The PDK used here is ASAP7 with modified .lib files: the timing, capacitance and power values were changed, while the .lef, .gds and wire RC files are unchanged. All results below are for the modified .lib, and differ from what the original PDK gives.

**config.mk**
```make
export PLATFORM = asap7
export DESIGN_NAME = rot_fifo
export DESIGN_NICKNAME = d
export VERILOG_FILES = /design/src/rtl/frame_filter_pkg.sv /design/src/rtl/rot_fifo_ram.sv /design/src/rtl/rot_fifo.sv
export SDC_FILE = /design/constraint.sdc
export NUM_CORES = 1
export LEC_CHECK = 0
export BUFFER_PORTS_ARGS = -buffer_cell BUFx4_ASAP7_75t_R
export CORE_MARGIN = 0.5
export CORE_UTILIZATION = 33
export CORNER = TC
export CTS_CLUSTER_SIZE = 28
export DETAILED_ROUTE_END_ITERATION = 12
export RECOVER_POWER = 100
export SLEW_MARGIN = 10
export SYNTH_ARGS = -nofsm -noshare
export SYNTH_HDL_FRONTEND = slang
export SYNTH_HIERARCHICAL = 1
export SYNTH_MINIMUM_KEEP_SIZE = 0
export SYNTH_SLANG_ARGS = --single-unit
export TC_NLDM_LIB_FILES = /design/modified/asap7sc7p5t_AO_RVT_TT_nldm_211120.lib /design/modified/asap7sc7p5t_INVBUF_RVT_TT_nldm_220122.lib /design/modified/asap7sc7p5t_OA_RVT_TT_nldm_211120.lib /design/modified/asap7sc7p5t_SIMPLE_RVT_TT_nldm_211120.lib /design/modified/asap7sc7p5t_SEQ_RVT_TT_nldm_220123.lib
```
**constraint.sdc**
```tcl
# times in ps, capacitances in fF
create_clock -name clock -period 760 [get_ports clock]
set_input_delay 76 -clock clock [delete_from_list [all_inputs] [get_ports clock]]
set_output_delay 76 -clock clock [all_outputs]
set_load 2 [all_outputs]
```
**src/rtl/frame_filter_pkg.sv**
```systemverilog
// Shared types and constants for the frame-filter datapath.
// Pixel/sideband widths and the stored FIFO entry layout.
package frame_filter_pkg;

    localparam int PIX_W   = 4;
    localparam int TUSER_W = 2;

    localparam logic [TUSER_W-1:0] TUSER_SOF = 2'b11;

    typedef struct packed {
        logic [TUSER_W-1:0] user;
        logic [PIX_W-1:0]   data;
    } entry_t;

endpackage

```
**src/rtl/rot_fifo_ram.sv**
```systemverilog
// Register-array storage for rot_fifo.
// One synchronous write port, one asynchronous read port, no reset.
module rot_fifo_ram
    import frame_filter_pkg::*;
#(
    parameter int DEPTH = 16,
    parameter int W     = PIX_W + TUSER_W,
    parameter int AW    = $clog2(DEPTH)
) (
    input  logic          clk,
    input  logic          we,
    input  logic [AW-1:0] waddr,
    input  logic [W-1:0]  wdata,
    input  logic [AW-1:0] raddr,
    output logic [W-1:0]  rdata
);

    logic [W-1:0] mem_q [DEPTH];

    // Write the addressed entry on an accepted push.
    always_ff @(posedge clk) begin
        if (we) begin
            mem_q[waddr] <= wdata;
        end
    end

    assign rdata = mem_q[raddr];

endmodule

```
**src/rtl/rot_fifo.sv**
```systemverilog
// Circular first-word-fall-through AXI-Stream FIFO.
// Pointers rotate freely; full/empty come from the occupancy counter.
module rot_fifo
    import frame_filter_pkg::*;
#(
    parameter int DATA_W = PIX_W,
    parameter int USER_W = TUSER_W,
    parameter int DEPTH  = 16,
    parameter int PW     = $clog2(DEPTH),
    parameter int LW     = $clog2(DEPTH + 1)
) (
    input  logic              clock,
    input  logic              resetn,
    input  logic              s_tvalid,
    output logic              s_tready,
    input  logic [DATA_W-1:0] in_d0,
    input  logic [USER_W-1:0] TUSER,
    output logic              m_tvalid,
    input  logic              m_tready,
    output logic [DATA_W-1:0] out_d0,
    output logic [USER_W-1:0] m_tuser,
    output logic [LW-1:0]     level
);

    localparam int EW = DATA_W + USER_W;

    logic [PW-1:0] wr_ptr_q, wr_ptr_d;
    logic [PW-1:0] rd_ptr_q, rd_ptr_d;
    logic [LW-1:0] level_q, level_d;
    logic          push, pop;
    logic [EW-1:0] rd_entry;

    // Ready/valid come from registered level only, so a pop never
    // opens room for a push in the same cycle.
    assign s_tready = (level_q != LW'(DEPTH));
    assign m_tvalid = (level_q != '0);
    assign push     = s_tvalid & s_tready;
    assign pop      = m_tvalid & m_tready;
    assign level    = level_q;

    // Head is forced to zero when empty so stale or unwritten
    // entries never show up on the outputs.
    assign out_d0  = m_tvalid ? rd_entry[DATA_W-1:0] : '0;
    assign m_tuser = m_tvalid ? rd_entry[EW-1:DATA_W] : '0;

    rot_fifo_ram #(
        .DEPTH (DEPTH),
        .W     (EW)
    ) u_ram (
        .clk   (clock),
        .we    (push),
        .waddr (wr_ptr_q),
        .wdata ({TUSER, in_d0}),
        .raddr (rd_ptr_q),
        .rdata (rd_entry)
    );

    // Next pointer and occupancy from this cycle's push/pop.
    always_comb begin
        wr_ptr_d = wr_ptr_q;
        rd_ptr_d = rd_ptr_q;
        level_d  = level_q;
        if (push) begin
            wr_ptr_d = wr_ptr_q + PW'(1);
        end
        if (pop) begin
            rd_ptr_d = rd_ptr_q + PW'(1);
        end
        if (push && !pop) begin
            level_d = level_q + LW'(1);
        end else if (pop && !push) begin
            level_d = level_q - LW'(1);
        end
    end

    // Control state; reset discards contents immediately.
    always_ff @(posedge clock or posedge resetn) begin
        if (resetn) begin
            wr_ptr_q <= '0;
            rd_ptr_q <= '0;
            level_q  <= '0;
        end else begin
            wr_ptr_q <= wr_ptr_d;
            rd_ptr_q <= rd_ptr_d;
            level_q  <= level_d;
        end
    end

endmodule

```
**asap7_excerpts/config.mk**
```make
# From asap7/config.mk (excerpt)
# The design's config.mk overrides what is set with ?=.
export DONT_USE_CELLS          = *x1p*_ASAP7* *xp*_ASAP7*
export DONT_USE_CELLS          += SDF* ICG*
export IO_PLACER_H             ?= M4
export IO_PLACER_V             ?= M5
export PLACE_DENSITY ?= 0.60
export MIN_ROUTING_LAYER       ?= M2
export MIN_CLK_ROUTING_LAYER   ?= M4
export MAX_ROUTING_LAYER       ?= M7
```
**asap7_excerpts/tech.lef**
```lef
# From asap7/lef/asap7_tech_1x_201209.lef (excerpt)
LAYER M1
  TYPE ROUTING ;
  DIRECTION VERTICAL ;
  PITCH 0.036 ;
  WIDTH 0.018 ;
END M1
LAYER M2
  TYPE ROUTING ;
  DIRECTION HORIZONTAL ;
  WIDTH 0.018 ;
  PITCH 0.045 0.036 ;
END M2
LAYER M3
  TYPE ROUTING ;
  DIRECTION VERTICAL ;
  PITCH 0.036 ;
  WIDTH 0.018 ;
END M3
LAYER M4
  TYPE ROUTING ;
  DIRECTION HORIZONTAL ;
  PITCH 0.048 ;
  WIDTH 0.024 ;
END M4
LAYER M5
  TYPE ROUTING ;
  DIRECTION VERTICAL ;
  PITCH 0.048 ;
  WIDTH 0.024 ;
END M5
LAYER M6
  TYPE ROUTING ;
  DIRECTION HORIZONTAL ;
  PITCH 0.064 ;
  WIDTH 0.032 ;
END M6
LAYER M7
  TYPE ROUTING ;
  DIRECTION VERTICAL ;
  PITCH 0.064 ;
  WIDTH 0.032 ;
  TYPE ROUTING ;
  DIRECTION VERTICAL ;
END M7
# From asap7/lef/asap7sc7p5t_28_R_1x_220121a.lef (excerpt)
SITE asap7sc7p5t
  CLASS CORE ;
  SIZE 0.054 BY 0.270 ;
END asap7sc7p5t
```
**asap7_excerpts/setRC.tcl**
```tcl
# From asap7/setRC.tcl (excerpt)
# kohm/um and fF/um, for estimates until the routed wires are extracted.
set_layer_rc -layer M2 -resistance 4.62311E-02 -capacitance 1.84542E-01
set_layer_rc -layer M3 -resistance 3.63251E-02 -capacitance 1.53955E-01
set_layer_rc -layer M4 -resistance 2.03083E-02 -capacitance 1.89434E-01
set_layer_rc -layer M5 -resistance 1.93005E-02 -capacitance 1.71593E-01
set_layer_rc -layer M6 -resistance 1.18619E-02 -capacitance 1.76146E-01
set_layer_rc -layer M7 -resistance 1.25311E-02 -capacitance 1.47030E-01
set_wire_rc -signal -resistance 3.23151E-02 -capacitance 1.73323E-01
set_wire_rc -clock -resistance 5.13971E-02 -capacitance 1.44549E-01
```
**asap7_excerpts/modified/cells.lib**
```liberty
/* modified .lib (not the original values) */
/* An excerpt, not the whole library; the values are the modified ones that the flow read. It holds,
   for a selection of cell families, the type with the most instances after synthesis of the first
   run. Some cells of the worst setup path after synthesis of the first run are included. Some of
   that path's arcs have their delay table, with only the index points near the path's slews and
   loads. Where several tables fit an arc's edges, the slowest sets its delay; tables that set no
   delay on this path are left out. The other tables are samples, cut to their first index points.
   All files have the units and conditions of the first. Other cells, attributes and tables are
   omitted. */
/* /design/modified/asap7sc7p5t_AO_RVT_TT_nldm_211120.lib (modified) */
library (asap7sc7p5t_AO_RVT_TT_nldm_211120) {
  delay_model : table_lookup;
  capacitive_load_unit (1,ff);
  leakage_power_unit : "1pW";
  time_unit : "1ps";
  voltage_unit : "1V";
  nom_voltage : 0.7;
  lu_table_template (delay_template_7x7_x1) {
    variable_1 : input_net_transition;
    variable_2 : total_output_net_capacitance;
  }
  cell (AO21x1_ASAP7_75t_R) {
    area : 0.08748;
    leakage_power () {
      value : 117.693;
    }
    pin (Y) {
      direction : output;
      function : "(A1 * A2) + (B)";
    }
    pin (A1) {
      direction : input;
      capacitance : 0.589387;
    }
    pin (A2) {
      direction : input;
      capacitance : 0.604221;
    }
    pin (B) {
      direction : input;
      capacitance : 0.604981;
    }
  }
  cell (AO21x2_ASAP7_75t_R) {
    area : 0.10206;
    pin (Y) {
      direction : output;
      function : "(A1 * A2) + (B)";
      timing () {
        related_pin : "A2";
        timing_sense : positive_unate;
        timing_type : combinational;
        cell_rise (delay_template_7x7_x1) {
          index_1 ("10, 20");
          index_2 ("2.88, 5.76");
          values ( \
            "23.7266, 29.6381", \
            "26.5881, 32.4814" \
          );
        }
      }
    }
    pin (A1) {
      direction : input;
      capacitance : 0.589719;
    }
    pin (A2) {
      direction : input;
      capacitance : 0.606108;
    }
    pin (B) {
      direction : input;
      capacitance : 0.606793;
    }
  }
}
/* /design/modified/asap7sc7p5t_INVBUF_RVT_TT_nldm_220122.lib (modified) */
library (asap7sc7p5t_INVBUF_RVT_TT_nldm_211120) {
  lu_table_template (delay_template_7x7_x1) {
    variable_1 : input_net_transition;
    variable_2 : total_output_net_capacitance;
  }
  cell (BUFx2_ASAP7_75t_R) {
    area : 0.0729;
    leakage_power () {
      value : 158.254;
    }
    pin (Y) {
      direction : output;
      function : "A";
      timing () {
        related_pin : "A";
        timing_sense : positive_unate;
        timing_type : combinational;
        cell_rise (delay_template_7x7_x1) {
          index_1 ("5, 10, 20");
          index_2 ("1.44, 2.88, 5.76");
          values ( \
            "10.1121, 12.0919, 15.6595", \
            "11.1735, 13.1117, 16.7447", \
            "13.1025, 15.0538, 18.6057" \
          );
        }
      }
    }
    pin (A) {
      direction : input;
      capacitance : 0.571679;
    }
  }
  cell (INVx1_ASAP7_75t_R) {
    area : 0.04374;
    leakage_power () {
      value : 38.3691;
    }
    pin (Y) {
      direction : output;
      function : "!A";
      timing () {
        related_pin : "A";
        timing_sense : negative_unate;
        timing_type : combinational;
        cell_fall (delay_template_7x7_x1) {
          index_1 ("40, 80");
          index_2 ("0.72, 1.44");
          values ( \
            "13.269, 17.8226", \
            "17.3575, 23.7179" \
          );
        }
      }
    }
    pin (A) {
      direction : input;
      capacitance : 0.874098;
    }
  }
}
/* /design/modified/asap7sc7p5t_OA_RVT_TT_nldm_211120.lib (modified) */
library (asap7sc7p5t_OA_RVT_TT_nldm_211120) {
  lu_table_template (delay_template_7x7_x1) {
    variable_1 : input_net_transition;
    variable_2 : total_output_net_capacitance;
  }
  power_lut_template (power_template_7x7_x1) {
    variable_1 : input_transition_time;
    variable_2 : total_output_net_capacitance;
  }
  cell (OA21x2_ASAP7_75t_R) {
    area : 0.10206;
    leakage_power () {
      value : 163.596;
    }
    pin (Y) {
      direction : output;
      function : "(A1 * B) + (A2 * B)";
      timing () {
        related_pin : "B";
        timing_sense : positive_unate;
        timing_type : combinational;
        when : "(A1 * !A2)";
        cell_fall (delay_template_7x7_x1) {
          index_1 ("5, 10, 20");
          index_2 ("1.44, 2.88");
          values ( \
            "10.9908, 12.9328", \
            "12.1616, 14.1018", \
            "14.4999, 16.4401" \
          );
        }
      }
      internal_power () {
        related_pin : "B";
        when : "(!A1 * A2)";
        rise_power (power_template_7x7_x1) {
          index_1 ("5, 10, 20");
          index_2 ("1.44, 2.88, 5.76");
          values ( \
            "0.13044, 0.136744, 0.143139", \
            "0.127659, 0.133773, 0.140332", \
            "0.124517, 0.127347, 0.134471" \
          );
        }
      }
    }
    pin (A1) {
      direction : input;
      capacitance : 0.52695;
    }
    pin (A2) {
      direction : input;
      capacitance : 0.555646;
    }
    pin (B) {
      direction : input;
      capacitance : 0.544021;
    }
  }
}
/* /design/modified/asap7sc7p5t_SIMPLE_RVT_TT_nldm_211120.lib (modified) */
library (asap7sc7p5t_SIMPLE_RVT_TT_nldm_211120) {
  lu_table_template (delay_template_7x7_x1) {
    variable_1 : input_net_transition;
    variable_2 : total_output_net_capacitance;
  }
  power_lut_template (power_template_7x7_x1) {
    variable_1 : input_transition_time;
    variable_2 : total_output_net_capacitance;
  }
  cell (AND2x2_ASAP7_75t_R) {
    area : 0.08748;
    leakage_power () {
      value : 211.198;
    }
    pin (Y) {
      direction : output;
      function : "(A * B)";
    }
    pin (A) {
      direction : input;
      capacitance : 0.628324;
    }
    pin (B) {
      direction : input;
      capacitance : 0.684219;
    }
  }
  cell (AND4x1_ASAP7_75t_R) {
    area : 0.10206;
    pin (Y) {
      direction : output;
      function : "(A * B * C * D)";
      timing () {
        related_pin : "A";
        timing_sense : positive_unate;
        timing_type : combinational;
        cell_rise (delay_template_7x7_x1) {
          index_1 ("40, 80");
          index_2 ("1.44, 2.88");
          values ( \
            "25.702, 30.2411", \
            "30.3924, 35.0335" \
          );
        }
      }
    }
    pin (A) {
      direction : input;
      capacitance : 0.773006;
    }
    pin (B) {
      direction : input;
      capacitance : 0.718277;
    }
    pin (C) {
      direction : input;
      capacitance : 0.714095;
    }
    pin (D) {
      direction : input;
      capacitance : 0.738113;
    }
  }
  cell (FAx1_ASAP7_75t_R) {
    area : 0.20412;
    leakage_power () {
      value : 169.751;
    }
    pin (CON) {
      direction : output;
      function : "(!A * !B) + (!A * !CI) + (!B * !CI)";
      timing () {
        related_pin : "CI";
        timing_sense : negative_unate;
        timing_type : combinational;
        when : "(!A * B)";
        cell_rise (delay_template_7x7_x1) {
          index_1 ("10, 20");
          index_2 ("2.88, 5.76");
          values ( \
            "29.8465, 48.115", \
            "32.3182, 50.5544" \
          );
        }
      }
    }
    pin (SN) {
      direction : output;
      function : "(A * B * !CI) + (A * !B * CI) + (!A * B * CI) + (!A * !B * !CI)";
    }
    pin (A) {
      direction : input;
      capacitance : 1.71734;
    }
    pin (B) {
      direction : input;
      capacitance : 1.87691;
    }
    pin (CI) {
      direction : input;
      capacitance : 1.40479;
    }
  }
  cell (NAND2x1_ASAP7_75t_R) {
    area : 0.08748;
    leakage_power () {
      value : 76.6378;
    }
    pin (Y) {
      direction : output;
      function : "(!A) + (!B)";
      timing () {
        related_pin : "A";
        timing_sense : negative_unate;
        timing_type : combinational;
        cell_rise (delay_template_7x7_x1) {
          index_1 ("5, 10");
          index_2 ("0.72, 1.44");
          values ( \
            "9.44316, 12.1406", \
            "11.0042, 13.7901" \
          );
        }
      }
      internal_power () {
        related_pin : "B";
        rise_power (power_template_7x7_x1) {
          index_1 ("5, 10, 20");
          index_2 ("0.72, 1.44");
          values ( \
            "0.114398, 0.118949", \
            "0.109898, 0.113463", \
            "0.105445, 0.108158" \
          );
        }
      }
    }
    pin (A) {
      direction : input;
      capacitance : 1.35655;
    }
    pin (B) {
      direction : input;
      capacitance : 1.35675;
    }
  }
  cell (NOR2x1_ASAP7_75t_R) {
    area : 0.08748;
    leakage_power () {
      value : 63.1884;
    }
    pin (Y) {
      direction : output;
      function : "(!A * !B)";
      timing () {
        related_pin : "A";
        timing_sense : negative_unate;
        timing_type : combinational;
        cell_rise (delay_template_7x7_x1) {
          index_1 ("5, 10, 20");
          index_2 ("0.72, 1.44");
          values ( \
            "6.55228, 8.53302", \
            "7.6138, 9.61018", \
            "9.2992, 11.5207" \
          );
        }
      }
    }
    pin (A) {
      direction : input;
      capacitance : 0.981333;
    }
    pin (B) {
      direction : input;
      capacitance : 0.996836;
    }
  }
  cell (OR4x1_ASAP7_75t_R) {
    area : 0.10206;
    leakage_power () {
      value : 91.4917;
    }
    pin (Y) {
      direction : output;
      function : "(A) + (B) + (C) + (D)";
      timing () {
        related_pin : "C";
        timing_sense : positive_unate;
        timing_type : combinational;
        cell_fall (delay_template_7x7_x1) {
          index_1 ("20, 40");
          index_2 ("0.72, 1.44, 2.88");
          values ( \
            "34.3585, 37.954, 43.7523", \
            "37.7538, 41.3378, 47.1266" \
          );
        }
      }
    }
    pin (A) {
      direction : input;
      capacitance : 0.85253;
    }
    pin (B) {
      direction : input;
      capacitance : 0.789153;
    }
    pin (C) {
      direction : input;
      capacitance : 0.783321;
    }
    pin (D) {
      direction : input;
      capacitance : 0.811142;
    }
  }
  cell (TIEHIx1_ASAP7_75t_R) {
    area : 0.04374;
    leakage_power () {
      value : 0.692698;
    }
    pin (H) {
      direction : output;
      function : "1";
    }
  }
  cell (XNOR2x2_ASAP7_75t_R) {
    area : 0.16038;
    leakage_power () {
      value : 219.979;
    }
    pin (Y) {
      direction : output;
      function : "(A * B) + (!A * !B)";
      timing () {
        related_pin : "B";
        timing_sense : negative_unate;
        timing_type : combinational;
        when : "!A";
        cell_rise (delay_template_7x7_x1) {
          index_1 ("5, 10");
          index_2 ("1.44, 2.88");
          values ( \
            "15.2285, 17.0118", \
            "16.0582, 17.8296" \
          );
        }
      }
    }
    pin (A) {
      direction : input;
      capacitance : 0.924022;
    }
    pin (B) {
      direction : input;
      capacitance : 0.893331;
    }
  }
}
/* /design/modified/asap7sc7p5t_SEQ_RVT_TT_nldm_220123.lib (modified) */
library (asap7sc7p5t_SEQ_RVT_TT_nldm_220123) {
  lu_table_template (delay_template_7x7) {
    variable_1 : input_net_transition;
    variable_2 : total_output_net_capacitance;
  }
  power_lut_template (passive_power_template_7x1) {
    variable_1 : input_transition_time;
  }
  cell (DFFASRHQNx1_ASAP7_75t_R) {
    area : 0.37908;
    pin (QN) {
      direction : output;
      function : "IQN";
      timing () {
        related_pin : "CLK";
        timing_sense : non_unate;
        timing_type : rising_edge;
        cell_rise (delay_template_7x7) {
          index_1 ("5, 10");
          index_2 ("2.88, 5.76");
          values ( \
            "58.5014, 71.1978", \
            "60.0574, 72.7546" \
          );
        }
      }
    }
    pin (CLK) {
      direction : input;
      capacitance : 0.624914;
    }
    pin (D) {
      direction : input;
      capacitance : 0.758267;
    }
    pin (RESETN) {
      direction : input;
      capacitance : 0.998717;
    }
    pin (SETN) {
      direction : input;
      capacitance : 1.45726;
    }
    ff (IQN,IQNN) {
      clear : "!SETN";
      clocked_on : "CLK";
      next_state : "!D";
      preset : "!RESETN";
    }
  }
  cell (DFFHQNx1_ASAP7_75t_R) {
    area : 0.2916;
    leakage_power () {
      value : 271.09;
    }
    pin (QN) {
      direction : output;
      function : "IQN";
    }
    pin (CLK) {
      direction : input;
      capacitance : 0.640894;
      internal_power () {
        when : "(!D * !QN)";
        fall_power (passive_power_template_7x1) {
          index_1 ("5, 10, 20");
          values ( \
            "0.361517, 0.359355, 0.355639" \
          );
        }
      }
    }
    pin (D) {
      direction : input;
      capacitance : 0.75441;
    }
    ff (IQN,IQNN) {
      clocked_on : "CLK";
      next_state : "!D";
    }
  }
}
```
# results with the modified .lib
# Word-level counts from Yosys, hierarchy flattened
# Memory sizes are Yosys's and may differ from the RTL's.
# Index checks and enable logic that the tools add are counted.
classes:
  add_sub_neg: 4
  eq_ne: 1
  n_mux: 6
  n_bitwise: 2
  n_reduce_logical: 6
ops:
  columns: ["operator", "n"]
  rows:
  - ["$mux W5", 2]
  - ["$add A4 B1 Y4 const B", 2]
  - ["$add A5 B1 Y5 const B", 1]
  - ["$ne A5 B5 Y1 const B", 1]
  - ["$reduce_bool A5 Y1", 1]
  - ["$sub A5 B1 Y5 const B", 1]
  - ["$mux W4", 1]
  - ["$and A1 B1 Y1", 2]
  - ["$logic_and A1 B1 Y1", 2]
  - ["$logic_not A1 Y1", 2]
  - ["$mux W1", 2]
  - ["$mux W2", 1]
  - ["$reduce_bool A2 Y1", 1]
totals:
  ff_bits: 13
  ram_bits: 96
  in_bits: 10
  out_inout_bits: 13
  elab_cells: 23
  memories: 1
memory_table:
  columns: ["memory", "depth", "width", "read_ports", "rd_clocked_by_memory_dff", "wr", "line_no", "text"]
  rows:
  - ["u_ram.mem_q", 16, 6, 1, 0, 1, "rot_fifo_ram.sv:18", "logic [W-1:0] mem_q [DEPTH];"]

# Longest topological paths before layout
# Gate-level depths: netlist of the first run.
depth:
  depth_word: 6
  mapped_depth: 11
  mapped_depth_nobuf: 10

# Hierarchy
# The synthesis of the first run kept the hierarchy.
modules_own_cells:
  columns: ["module", "instances", "cells_per_inst", "area_each_um2", "seq_area_each_um2"]
  rows:
  - ["rot_fifo_ram", 1, 520, 66.762, 27.994]
  - ["rot_fifo", 1, 90, 12.699, 4.928]

# Worst setup path before layout of the first run
# Ideal clock, no wire load.
synth_path:
  path_type: "reg2reg"
  from: "register level_q[0], in the netlist level[0]"
  to: "register level_q[3], in the netlist level[3]"
  setup_time_ps: 16.4
  arrival_ps: 305.1
  t_required_ps: 743.6
  path_slack_ps: 438.5
  stages_incl_launch_ff: 11
  n_path_buf: 0
  synth_period_minus_slack_ps: 321.5
  path_cell_list: "DFFASRHQNx1 AND4x1 AO21x2 INVx4 OA21x2 MAJx2 FAx1 INVx1 OR4x1 OA211x2 XNOR2x2"
synth_via:
  elab_chain_cells: 5
  word_cells_on_any_way: 13
  classes_between: "2 x add/sub; 1 x eq/ne; 2 x mux; 2 x bitwise; 6 x reduce/logical"
synth_lines:
  columns: ["item", "line_no", "text"]
  rows:
  - ["start, declared", "rot_fifo.sv:29", "logic [LW-1:0] level_q, level_d;"]
  - ["start signal, assigned", "rot_fifo.sv:85", "level_q <= level_d;"]
  - ["$ne A5 B5 Y1 *", "rot_fifo.sv:35", "assign s_tready = (level_q != LW'(DEPTH));"]
  - ["$and A1 B1 Y1 *", "rot_fifo.sv:37", "assign push = s_tvalid & s_tready;"]
  - ["via push", "rot_fifo.sv:30", "logic push, pop;"]
  - ["$logic_not A1 Y1", "rot_fifo.sv:71", "end else if (pop && !push) begin"]
  - ["$logic_and A1 B1 Y1", "rot_fifo.sv:71", null]
  - ["$reduce_bool A2 Y1 (no source line)", null, null]
# Mark *: on every way through the listed nets, which the timed path passes. The rest lies on a longest branch. The select of a mux whose other input is x is not followed.
# A chain may end at the register's enable or synchronous reset.

# Worst setup path after layout of the first run
layout_path:
  from: "register rd_ptr_q[1]"
  to: "output out_d0[2]"
layout_via:
  elab_chain_cells: 2
layout_lines:
  columns: ["item", "line_no", "text"]
  rows:
  - ["start, declared", "rot_fifo.sv:28", "logic [PW-1:0] rd_ptr_q, rd_ptr_d;"]
  - ["start signal, assigned", "rot_fifo.sv:84", "rd_ptr_q <= rd_ptr_d;"]
  - ["$mem_v2 Z16 W6", null, null]
  - ["via rd_entry[2]", "rot_fifo.sv:31", "logic [EW-1:0] rd_entry;"]
  - ["$mux W4", "rot_fifo.sv:43", "assign out_d0 = m_tvalid ? rd_entry[DATA_W-1:0] : '0;"]
  - ["end, declared", "rot_fifo.sv:20", "output logic [DATA_W-1:0] out_d0,"]
# The timed path passes the listed nets, and every way through them passes these cells.

# Use of the excerpt's cells after synthesis of the first run
synth_cells_by_type:
  columns: ["cell_type", "n", "total_area_um2"]
  rows:
  - ["NAND2x1", 126, 11.022]
  - ["DFFHQNx1", 96, 27.994]
  - ["OA21x2", 75, 7.654]
  - ["INVx1", 65, 2.843]
  - ["NOR2x1", 28, 2.449]
  - ["AO21x1", 27, 2.362]
  - ["BUFx2", 22, 1.604]
  - ["DFFASRHQNx1", 13, 4.928]
  - ["AND2x2", 13, 1.137]
  - ["OR4x1", 9, 0.919]
  - ["XNOR2x2", 8, 1.283]
  - ["FAx1", 1, 0.204]
  - ["AND4x1", 1, 0.102]
  - ["AO21x2", 1, 0.102]
  - ["TIEHIx1", 1, 0.044]
  - ["other types (24)", 124, 14.813]
  - ["all cells", 610, 79.461]

# Cell delays on the worst setup path before layout of the first run
# Ideal clock, no wire load.
synth_launch:
  path_type: "reg2reg"
  launch_clk_at_ps: 0.0
synth_arcs:
  columns: ["cell_type", "arc", "edge_in_out", "input_slew_ps", "load_cap_fF", "arc_delay_ps", "out_arrival_ps"]
  rows:
  - ["DFFASRHQNx1", "CLK to QN", "rise to rise", 0.0, 4.68, 64.9, 64.9]
  - ["AND4x1", "A to Y", "rise to rise", 48.8, 1.68, 27.5, 92.4]
  - ["AO21x2", "A2 to Y", "rise to rise", 15.3, 4.64, 28.9, 121.2]
  - ["INVx4", "A to Y", "rise to fall", 23.7, 8.62, 16.6, 137.8]
  - ["OA21x2", "B to Y", "fall to fall", 19.5, 2.78, 16.2, 154.0]
  - ["MAJx2", "C to Y", "fall to fall", 10.3, 1.40, 23.0, 177.0]
  - ["FAx1", "CI to CON", "fall to rise", 10.4, 4.31, 39.0, 216.0]
  - ["INVx1", "A to Y", "rise to fall", 75.2, 0.78, 17.4, 233.4]
  - ["OR4x1", "C to Y", "fall to fall", 20.4, 0.38, 32.7, 266.1]
  - ["OA211x2", "C to Y", "fall to fall", 10.2, 0.79, 24.0, 290.1]
  - ["XNOR2x2", "B to Y", "fall to rise", 8.7, 0.76, 15.0, 305.1]
synth_capture:
  arrival_ps: 305.1
  t_required_ps: 743.6
  path_slack_ps: 438.5

# results with the modified .lib
==> results of run 1 <==
state kept, by name (all words and copies together) (netlist names):
signal       count
u_ram/mem_q     96
level            5
rd_ptr_q         4
wr_ptr_q         4
stage by stage:
stage	setup slack (ps)	total power, uW	std cells
floorplan	438.5	677.5	622
detailed placement	345.7	728.9	714
CTS	296.2	826.5	729
global route	275.3	856.8	729
global placement	352.7	725.2	714
finish	285.9	823.6	729
routing by layer:
layer / track usage [%] / vias to the layer above
M3: 14.06 / 175
M7: 0 / -
M6: 0 / 0
M2: 16.03 / 2787
M5: 1.001 / 0
M1: - / 2012
M4: 1.995 / 19
synthesized netlist by cell type, drive strengths merged (3+ instances only):
cell type,n
OR5,6
NAND2,128
BUF,45
OA211,50
INV,74
NOR2,28
XNOR2,9
OA21,75
DFFASRHQN,13
AO21,28
OR2,3
OA33,12
OR4,10
DFFHQN,96
AND2,13
AND3,7
cells in the final DEF, fill, tap and decap left out, types with 12 or more instances in the layout:
master / instances
INVx1: 66
NAND2x1: 126
OA211x2: 50
DFFASRHQNx1: 13
DFFHQNx1: 96
BUFx4: 31
OA33x2: 12
AND2x2: 13
NOR2x1: 28
TIEHIx1: 13
AO21x1: 28
OA21x2: 75
critical path: stages, from the launching register on:
cell and delay, ps:
DFFASRHQNx1 60, INVx1 74, INVx1 95, OA211x2 48, OA33x2 28, AND2x2 13, AND2x2 12, BUFx4 15
path summary, 6_finish.rpt:
kind	startpoint	endpoint	slack, ps
worst max-delay path	rd_ptr_q[1]	out_d0[2]	286
worst min-delay path	in_d0[0]	u_ram/mem_q[2][0]	56
worst max register to register	level[0]	level[3]	353
worst min register to register	u_ram/mem_q[8][1]	u_ram/mem_q[8][1]	57
max in group asynchronous	resetn	wr_ptr_q[2]	666
min in group asynchronous	resetn	level[0]	67
power breakdown:
| group | switching [uW] | leakage (uW) | internal, uW |
|---|---|---|---|
| Sequential | 90.4 | 0.0285 | 206 |
| Combinational | 231 | 0.0335 | 199 |
| Clock | 68.0 | 0.00229 | 29.1 |
| Total | 390 | 0.0642 | 434 |
logic make-up after synthesis:
family | Yosys count | share of synthesized area, %
adder cells (fa/ha/maj) | 2 | 0.4220
flip-flops | 109 | 41.43
other | 1 | 0.05505
buffers and inverters | 119 | 10.26
AND/OR/NAND/NOR | 202 | 23.08
AO/OA/AOI/OAI | 168 | 22.92
XOR/XNOR | 9 | 1.835
area by class of cell:
| cell class | count | share of cell area (%) |
|---|---|---|
| inverter | 74 | 4.285 |
| clock buffer | 12 | 1.710 |
| multi-input combinational | 381 | 46.36 |
| tie | 13 | 0.6877 |
| sequential | 109 | 39.82 |
| clock inverter | 3 | 0.2998 |
| timing repair buffer | 23 | 2.821 |
| tap | 114 | 4.020 |
==> impl_metrics.ini, run 1 <==
[global_routing]
track_usage_pct = 6.820
grt_pass1_wl_um = 2333
grt_max_degree = 67
overflow = 0
grt_pass1_vias = 4637

[min_path]
hold_path_depth = 2
hold_path_class = input pin to register

[worst_setup_path]
crit_arrival_ps = 398
crit_type = register to output pin
endpoint_kind = output pin
cp-start-kind = register
reg2regPathDepth = 10
required_ps = 684
path_max_fanout = 26

[detailed_routing]
top_layer = M5
routed-wl-m3_um = 738
wl_per_cell_um = 2.026
postRouteAntennaNets = 0
drc_errors = 0
drtPass1Iterations = 3
detail_route.wirelength.m2_um = 642
m4RoutedLength_um = 78
viasPerCell = 6.849
drt-initial-drc-count = 133
vias = 4993
wirelength_um = 1477

[die]
die_w_um = 16.52
dieHeight_um = 16.52
pin_count = 23
die-area_sq_um = 272.8
rows = 57
core-area_sq_um = 237.7
start_util_pct = 33.43

[timing]
slew_headroom_pct = 29.14
setup_tns_ps = 0
fin_crit_sh_pct = 62.38
rsz0062_at_grt = false
hold_slack_ps = 55.77
finalHoldViolCount = 0
slew_violations = 0
clock.fmax_ghz = 2.109
setup_viol = 0
finClkSkew_ps = 3.255
worst_pin_slew_ps = 226.7
fin_crit_ps = 474.1

[cells_and_area]
antennaDiodeCount = 0
drive_gt1_share_pct = 34.47
fillers = 1085
seq_area_sq_um = 32.92
nets = 622
syn_to_final_growth_pct = 4.055
final_util_pct = 34.79
final_area_sq_um = 82.68
multi_input_comb_area_sq_um = 38.33

[synth]
synth.distinct_cells = 39
yosysTopAreaCell = DFFHQNx1
yosys_warnings = 33
synth_top_area_share_pct = 35.23
seq_area_frac_synth_pct = 41.43
ys_seq_elements = 109
synth_top_flop_cell = DFFHQNx1
synth.area.top_cells = DFFHQNx1, NAND2x1, OA21x2
syn_area_sq_um = 79.46
synthCells = 610
syn_avg_cell_area_sq_um = 0.1303
async_flop_share_pct = 11.93

[placement]
hpwl_um = 1029
place_congestion = 0.5425
placed_cell_area_sq_um = 81.09
numPortBuffers = 22

[clock_tree]
cts_max_level = 3
cts_tree = done
cts_root_buf = BUFx4
cts_resized = 0
cts_setup_buffers = 0
cts.sinks = 109
cts_buffers = 9
clk_latency_ps = 40
clkTransAtPathRegs_ps = 23
cts_buffer_depth = 2
holdBufCountCts = 0

[job]
maxCapViolCount = 0

[power_and_ir_drop]
p_per_area_nw_per_um2 = 9960
leakage_uw = 0.06422
ir_drop_mv = 2.355

[status]
status = finished clean
Note: power is estimated with default switching activity, not from simulation.
==> run 2, diff against run 1 <==
- clock period: 760 -> 400 ps (I/O delays scaled with it)
# results with the modified .lib
==> impl_metrics.ini, run 2 (synthesis results as in run 1) <==
[clock_tree]
clk_latency_ps = 40
cts_buffer_depth = 2
cts_max_level = 3
cts.sinks = 109
cts_root_buf = BUFx4
clkTransAtPathRegs_ps = 24
cts_setup_buffers = 0
holdBufCountCts = 0
cts_resized = 0
cts_buffers = 9
cts_tree = done

[power_and_ir_drop]
cellInternalPower_uw = 842.6
power.share.combinational_pct = 52.4
p_per_area_nw_per_um2 = 19000
leakage_uw = 0.06569
p_sw_share_pct = 46.87
seq_power_share_pct = 35.1
fin_total_pwr_uw = 1586
clkPwrFrac_pct = 12.5
ir_drop_mv = 6.199
p_sw_uw = 743.3

[detailed_routing]
wirelength_um = 1479
detail_route.wirelength.m2_um = 607
routed-wl-m3_um = 761
viasPerCell = 6.849
m4RoutedLength_um = 88
wl_per_cell_um = 2.012
vias = 5034
drt-initial-drc-count = 177
drtPass1Iterations = 4
postRouteAntennaNets = 0
drc_errors = 0

[cells_and_area]
largest_register_ff_count = 96
layout_common_cells = NAND2x1, DFFHQNx1, OA21x2, INVx1, OA211x2
final_cells = 735
antennaDiodeCount = 0
nets = 628
drive_gt1_share_pct = 35.10
syn_to_final_growth_pct = 5.064
max_flop_register = u_ram/mem_q
final_common_cell = NAND2x1
fillers = 1113

[timing]
setup_tns_ps = 0
hold_slack_ps = 20.98
slew_headroom_pct = 54.39
finalHoldViolCount = 0
slew_violations = 0
setup_viol = 0
clock.fmax_ghz = 2.784
worst_pin_slew_ps = 145.9
rsz0062_at_grt = false
fin_crit_ps = 359.2
fin_crit_sh_pct = 89.80
final.setup.worst_slack_ps = 40.81
finClkSkew_ps = 3.290

[worst_setup_path]
crit_type = register to output pin
crit_cells = 8
cp-start-kind = register
cp_slowest_cell = DFFASRHQNx1
cp_top_family = buffers and inverters
cp-startpoint = rd_ptr_q[0]
crit_buf_inv = 3
worstReg2RegEnd = level[3]
cp_cell_sequence = INVx2, BUFx6f, NAND2x1, OA211x2, OA33x2, AND2x2, AND2x2, BUFx4
endpoint_kind = output pin
required_ps = 360
r2r-start = level[0]
endpoint = out_d0[3]
path_max_fanout = 46
regToRegSetupSlack_ps = 41
crit_arrival_ps = 319
critPathMaxStageDelay_ps = 68
crit_top_cell = AND2x2
reg2regPathDepth = 11

[placement]
dp_cells = 720
pre_cts_ws_ps = 48.82
hpwl_um = 1024
place_congestion = 0.5512
numPortBuffers = 22

[global_routing]
grt_pass1_vias = 4652
track_usage_pct = 6.953
grt_max_degree = 47
overflow = 0
grt_pass1_wl_um = 2347

[status]
status = finished clean

[die]
die-area_sq_um = 272.8
core-area_sq_um = 237.7
pin_count = 23
rows = 57
die_w_um = 16.52
start_util_pct = 33.43
dieHeight_um = 16.52

[job]
maxCapViolCount = 0

[min_path]
hold_path_class = input pin to register
## run 2: cell types whose count changed in the layout (fill, tap and decap cells not counted), moves of 2 or more
cell,before,now
BUFx2,0,2
BUFx3,2,4
BUFx10,2,0
BUFx6f,0,4
## run 2: power groups by stage
stage               clock network, uW  registers (uW)  logic [uW]
floorplan                           0             551         736
CTS                               201             559         836
detailed placement                  0             566         831
global placement                    0             564         822
global route                      209             568         877
finish                            198             557         831
## run 2: worst min-delay path by stage
stage                     cells after the start  slack (ps)               from                  to
after floorplan                               1          45           TUSER[1]   u_ram/mem_q[0][5]
after global placement                        2          57  u_ram/mem_q[4][0]   u_ram/mem_q[4][0]
after detailed placement                      2          57  u_ram/mem_q[8][4]   u_ram/mem_q[8][4]
after CTS                                     2          20           in_d0[3]  u_ram/mem_q[13][3]
after global routing                          2          18           in_d0[0]  u_ram/mem_q[14][0]
final                                         2          21           in_d0[3]   u_ram/mem_q[0][3]
## run 2: per-layer routing
metal / GRT usage, % / vias to the layer above / part of all wire (%)
M1: - / 2024 / -
M2: 16.00 / 2789 / 41
M3: 14.35 / 199 / 51
M4: 2.157 / 22 / 5.9
M5: 1.244 / 0 / 1.4
M6: 0 / 0 / 0
M7: 0 / - / 0
## run 2: stage by stage
stage               utilization [%]  instance area (sq um)
global route                  35.12                  83.49
floorplan                         -                  79.99
detailed placement            34.39                  81.74
global placement              34.39                  81.74
CTS                           35.19                  83.65
finish                        35.12                  83.49
## run 2: cell type report
cell class                 instances  area [sq um]  share of cell area [%]
multi-input combinational        381         38.29                   45.86
sequential                       109         32.92                   39.43
inverter                          74         3.528                   4.226
tap                              114         3.324                   3.982
timing repair buffer              29         2.945                   3.528
clock buffer                      13         1.735                   2.078
tie                               13        0.5686                  0.6811
clock inverter                     2        0.1750                  0.2096
## run 2: worst reg2reg max path, stage delays in order, from the launching register on
cell and delay, ps:
DFFASRHQNx1 73, AND4x1 25, BUFx2 22, AO21x2 34, INVx4 14, OA21x2 16, MAJx2 24, FAx1 42
INVx1 19, OR4x1 34, OA211x2 25, XNOR2x2 15
==> run 3, diff against run 2 <==
- CELL_PAD_IN_SITES_DETAIL_PLACEMENT: not set -> 0
- CELL_PAD_IN_SITES_GLOBAL_PLACEMENT: not set -> 2
- PLACE_DENSITY_LB_ADDON: not set -> 0.1
# results with the modified .lib
==> impl_metrics.ini, run 3 (synthesis results as in run 1) <==
[timing]
slew_headroom_pct = 52.27
fin_crit_ps = 362.6
slew_violations = 0
fin_crit_sh_pct = 90.65
worst_pin_slew_ps = 152.7
finalHoldViolCount = 0
setup_viol = 0
setup_tns_ps = 0
hold_slack_ps = 20.22
finClkSkew_ps = 4.386
rsz0062_at_grt = false
clock.fmax_ghz = 2.758

[status]
status = finished clean

[die]
start_util_pct = 33.43
rows = 57
pin_count = 23
die-area_sq_um = 272.8
die_w_um = 16.52
core-area_sq_um = 237.7
dieHeight_um = 16.52

[detailed_routing]
viasPerCell = 6.945
wl_per_cell_um = 2.227
drc_errors = 0
wirelength_um = 1630
drtPass1Iterations = 4
postRouteAntennaNets = 0
vias = 5084
drt-initial-drc-count = 102

[worst_setup_path]
r2r-start = level[0]
cp-startpoint = level[0]
required_ps = 429
crit_arrival_ps = 392
critPathMaxStageDelay_ps = 74
crit_top_cell = INVx1
cp-start-kind = register
crit_buf_inv = 2
crit_type = register to register
cp_slowest_cell = DFFASRHQNx1
cp_cell_sequence = AND4x1, AO21x1, INVx1, OA21x2, MAJx2, FAx1, INVx1, OR4x1, OA211x2, XNOR2x2
path_max_fanout = 6
cp_top_family = flip-flops
endpoint_kind = register

[power_and_ir_drop]
leakage_uw = 0.06560
p_per_area_nw_per_um2 = 19120
ir_drop_mv = 4.273
fin_total_pwr_uw = 1594

[global_routing]
globalRoutem2Util_pct = 19.50
grt-busiest-layer = M2
use_m3_pct = 14.51
grt_max_degree = 50
grtUsagem4_pct = 1.937
overflow = 0
track_usage_pct = 7.615
grt_pass1_vias = 4538
grt_pass1_wl_um = 2514

[clock_tree]
clkTransAtPathRegs_ps = 22
cts_setup_buffers = 0
cts_resized = 0
holdBufCountCts = 0
cts_tree = done
cts.sinks = 109
cts_buffers = 9
clk_latency_ps = 41
cts_max_level = 3
cts_root_buf = BUFx4
cts_buffer_depth = 2

[cells_and_area]
layout_common_cells = NAND2x1, DFFHQNx1, OA21x2, INVx1, OA211x2
drive_gt1_share_pct = 34.79
max_flop_register = u_ram/mem_q
syn_to_final_growth_pct = 4.954
multi_input_comb_area_sq_um = 38.33
largest_register_ff_count = 96
nets = 626
final_common_cell = NAND2x1
antennaDiodeCount = 0
seq_area_sq_um = 32.92
fillers = 1139
final_util_pct = 35.09

[job]
maxCapViolCount = 0

[placement]
hpwl_um = 1106
place_congestion = 0.5191
numPortBuffers = 22

[min_path]
worstHoldStart = TUSER[0]
hold_path_class = input pin to register
-- run 3: cell types whose count changed in the layout (fill, tap and decap cells not counted) --
cell | previous run | this run
BUFx6f | 4 | 0
AO21x1 | 27 | 28
AO21x2 | 1 | 0
BUFx24 | 1 | 2
INVx2 | 4 | 3
INVx3 | 1 | 2
NAND2x1 | 127 | 126
NAND2x2 | 1 | 2
-- run 3: report_power, final --
group | switching [uW] | internal (uW)
clock | 132 | 77.7
combinational | 449 | 379
sequential | 165 | 391
-- run 3: cell type report --
type,count,share of cell area (%)
Tap cell,114,3.986
Inverter,74,4.248
Tie cell,13,0.6818
Clock buffer,12,2.255
Clock inverter,2,0.2098
Timing Repair Buffer,27,3.182
Multi-Input combinational cell,381,45.96
Sequential cell,109,39.48
-- run 3: layer usage --
metal  routed length, um  share of wire [%]  up-vias
M2                   748                 46     2848
M7                     0                  0        -
M1                     -                  -     2018
M4                    81                5.0       20
M6                     0                  0        0
M3                   780                 48      198
M5                    18                1.1        0
-- run 3: worst paths after layout --
kind,endpoint,slack (ps),depth (start not counted)
hold / removal,u_ram/mem_q[14][4],20,2
hold reg to reg,u_ram/mem_q[10][2],57,2
setup reg to reg,level[3],37,10
max in group asynchronous,rd_ptr_q[3],340,2
setup / recovery,level[3],37,10
min in group asynchronous,level[4],31,2
-- run 3: stage by stage --
step           instance area [sq um]  worst slack [ps]  cells
2_1_floorplan                  79.99             78.46    622
3_3_place_gp                   81.44             69.00    718
3_5_place_dp                   81.44             66.55    718
4_1_cts                        83.50             59.19    732
5_1_grt                        83.40             24.91    732
6_report                       83.40             37.40    732
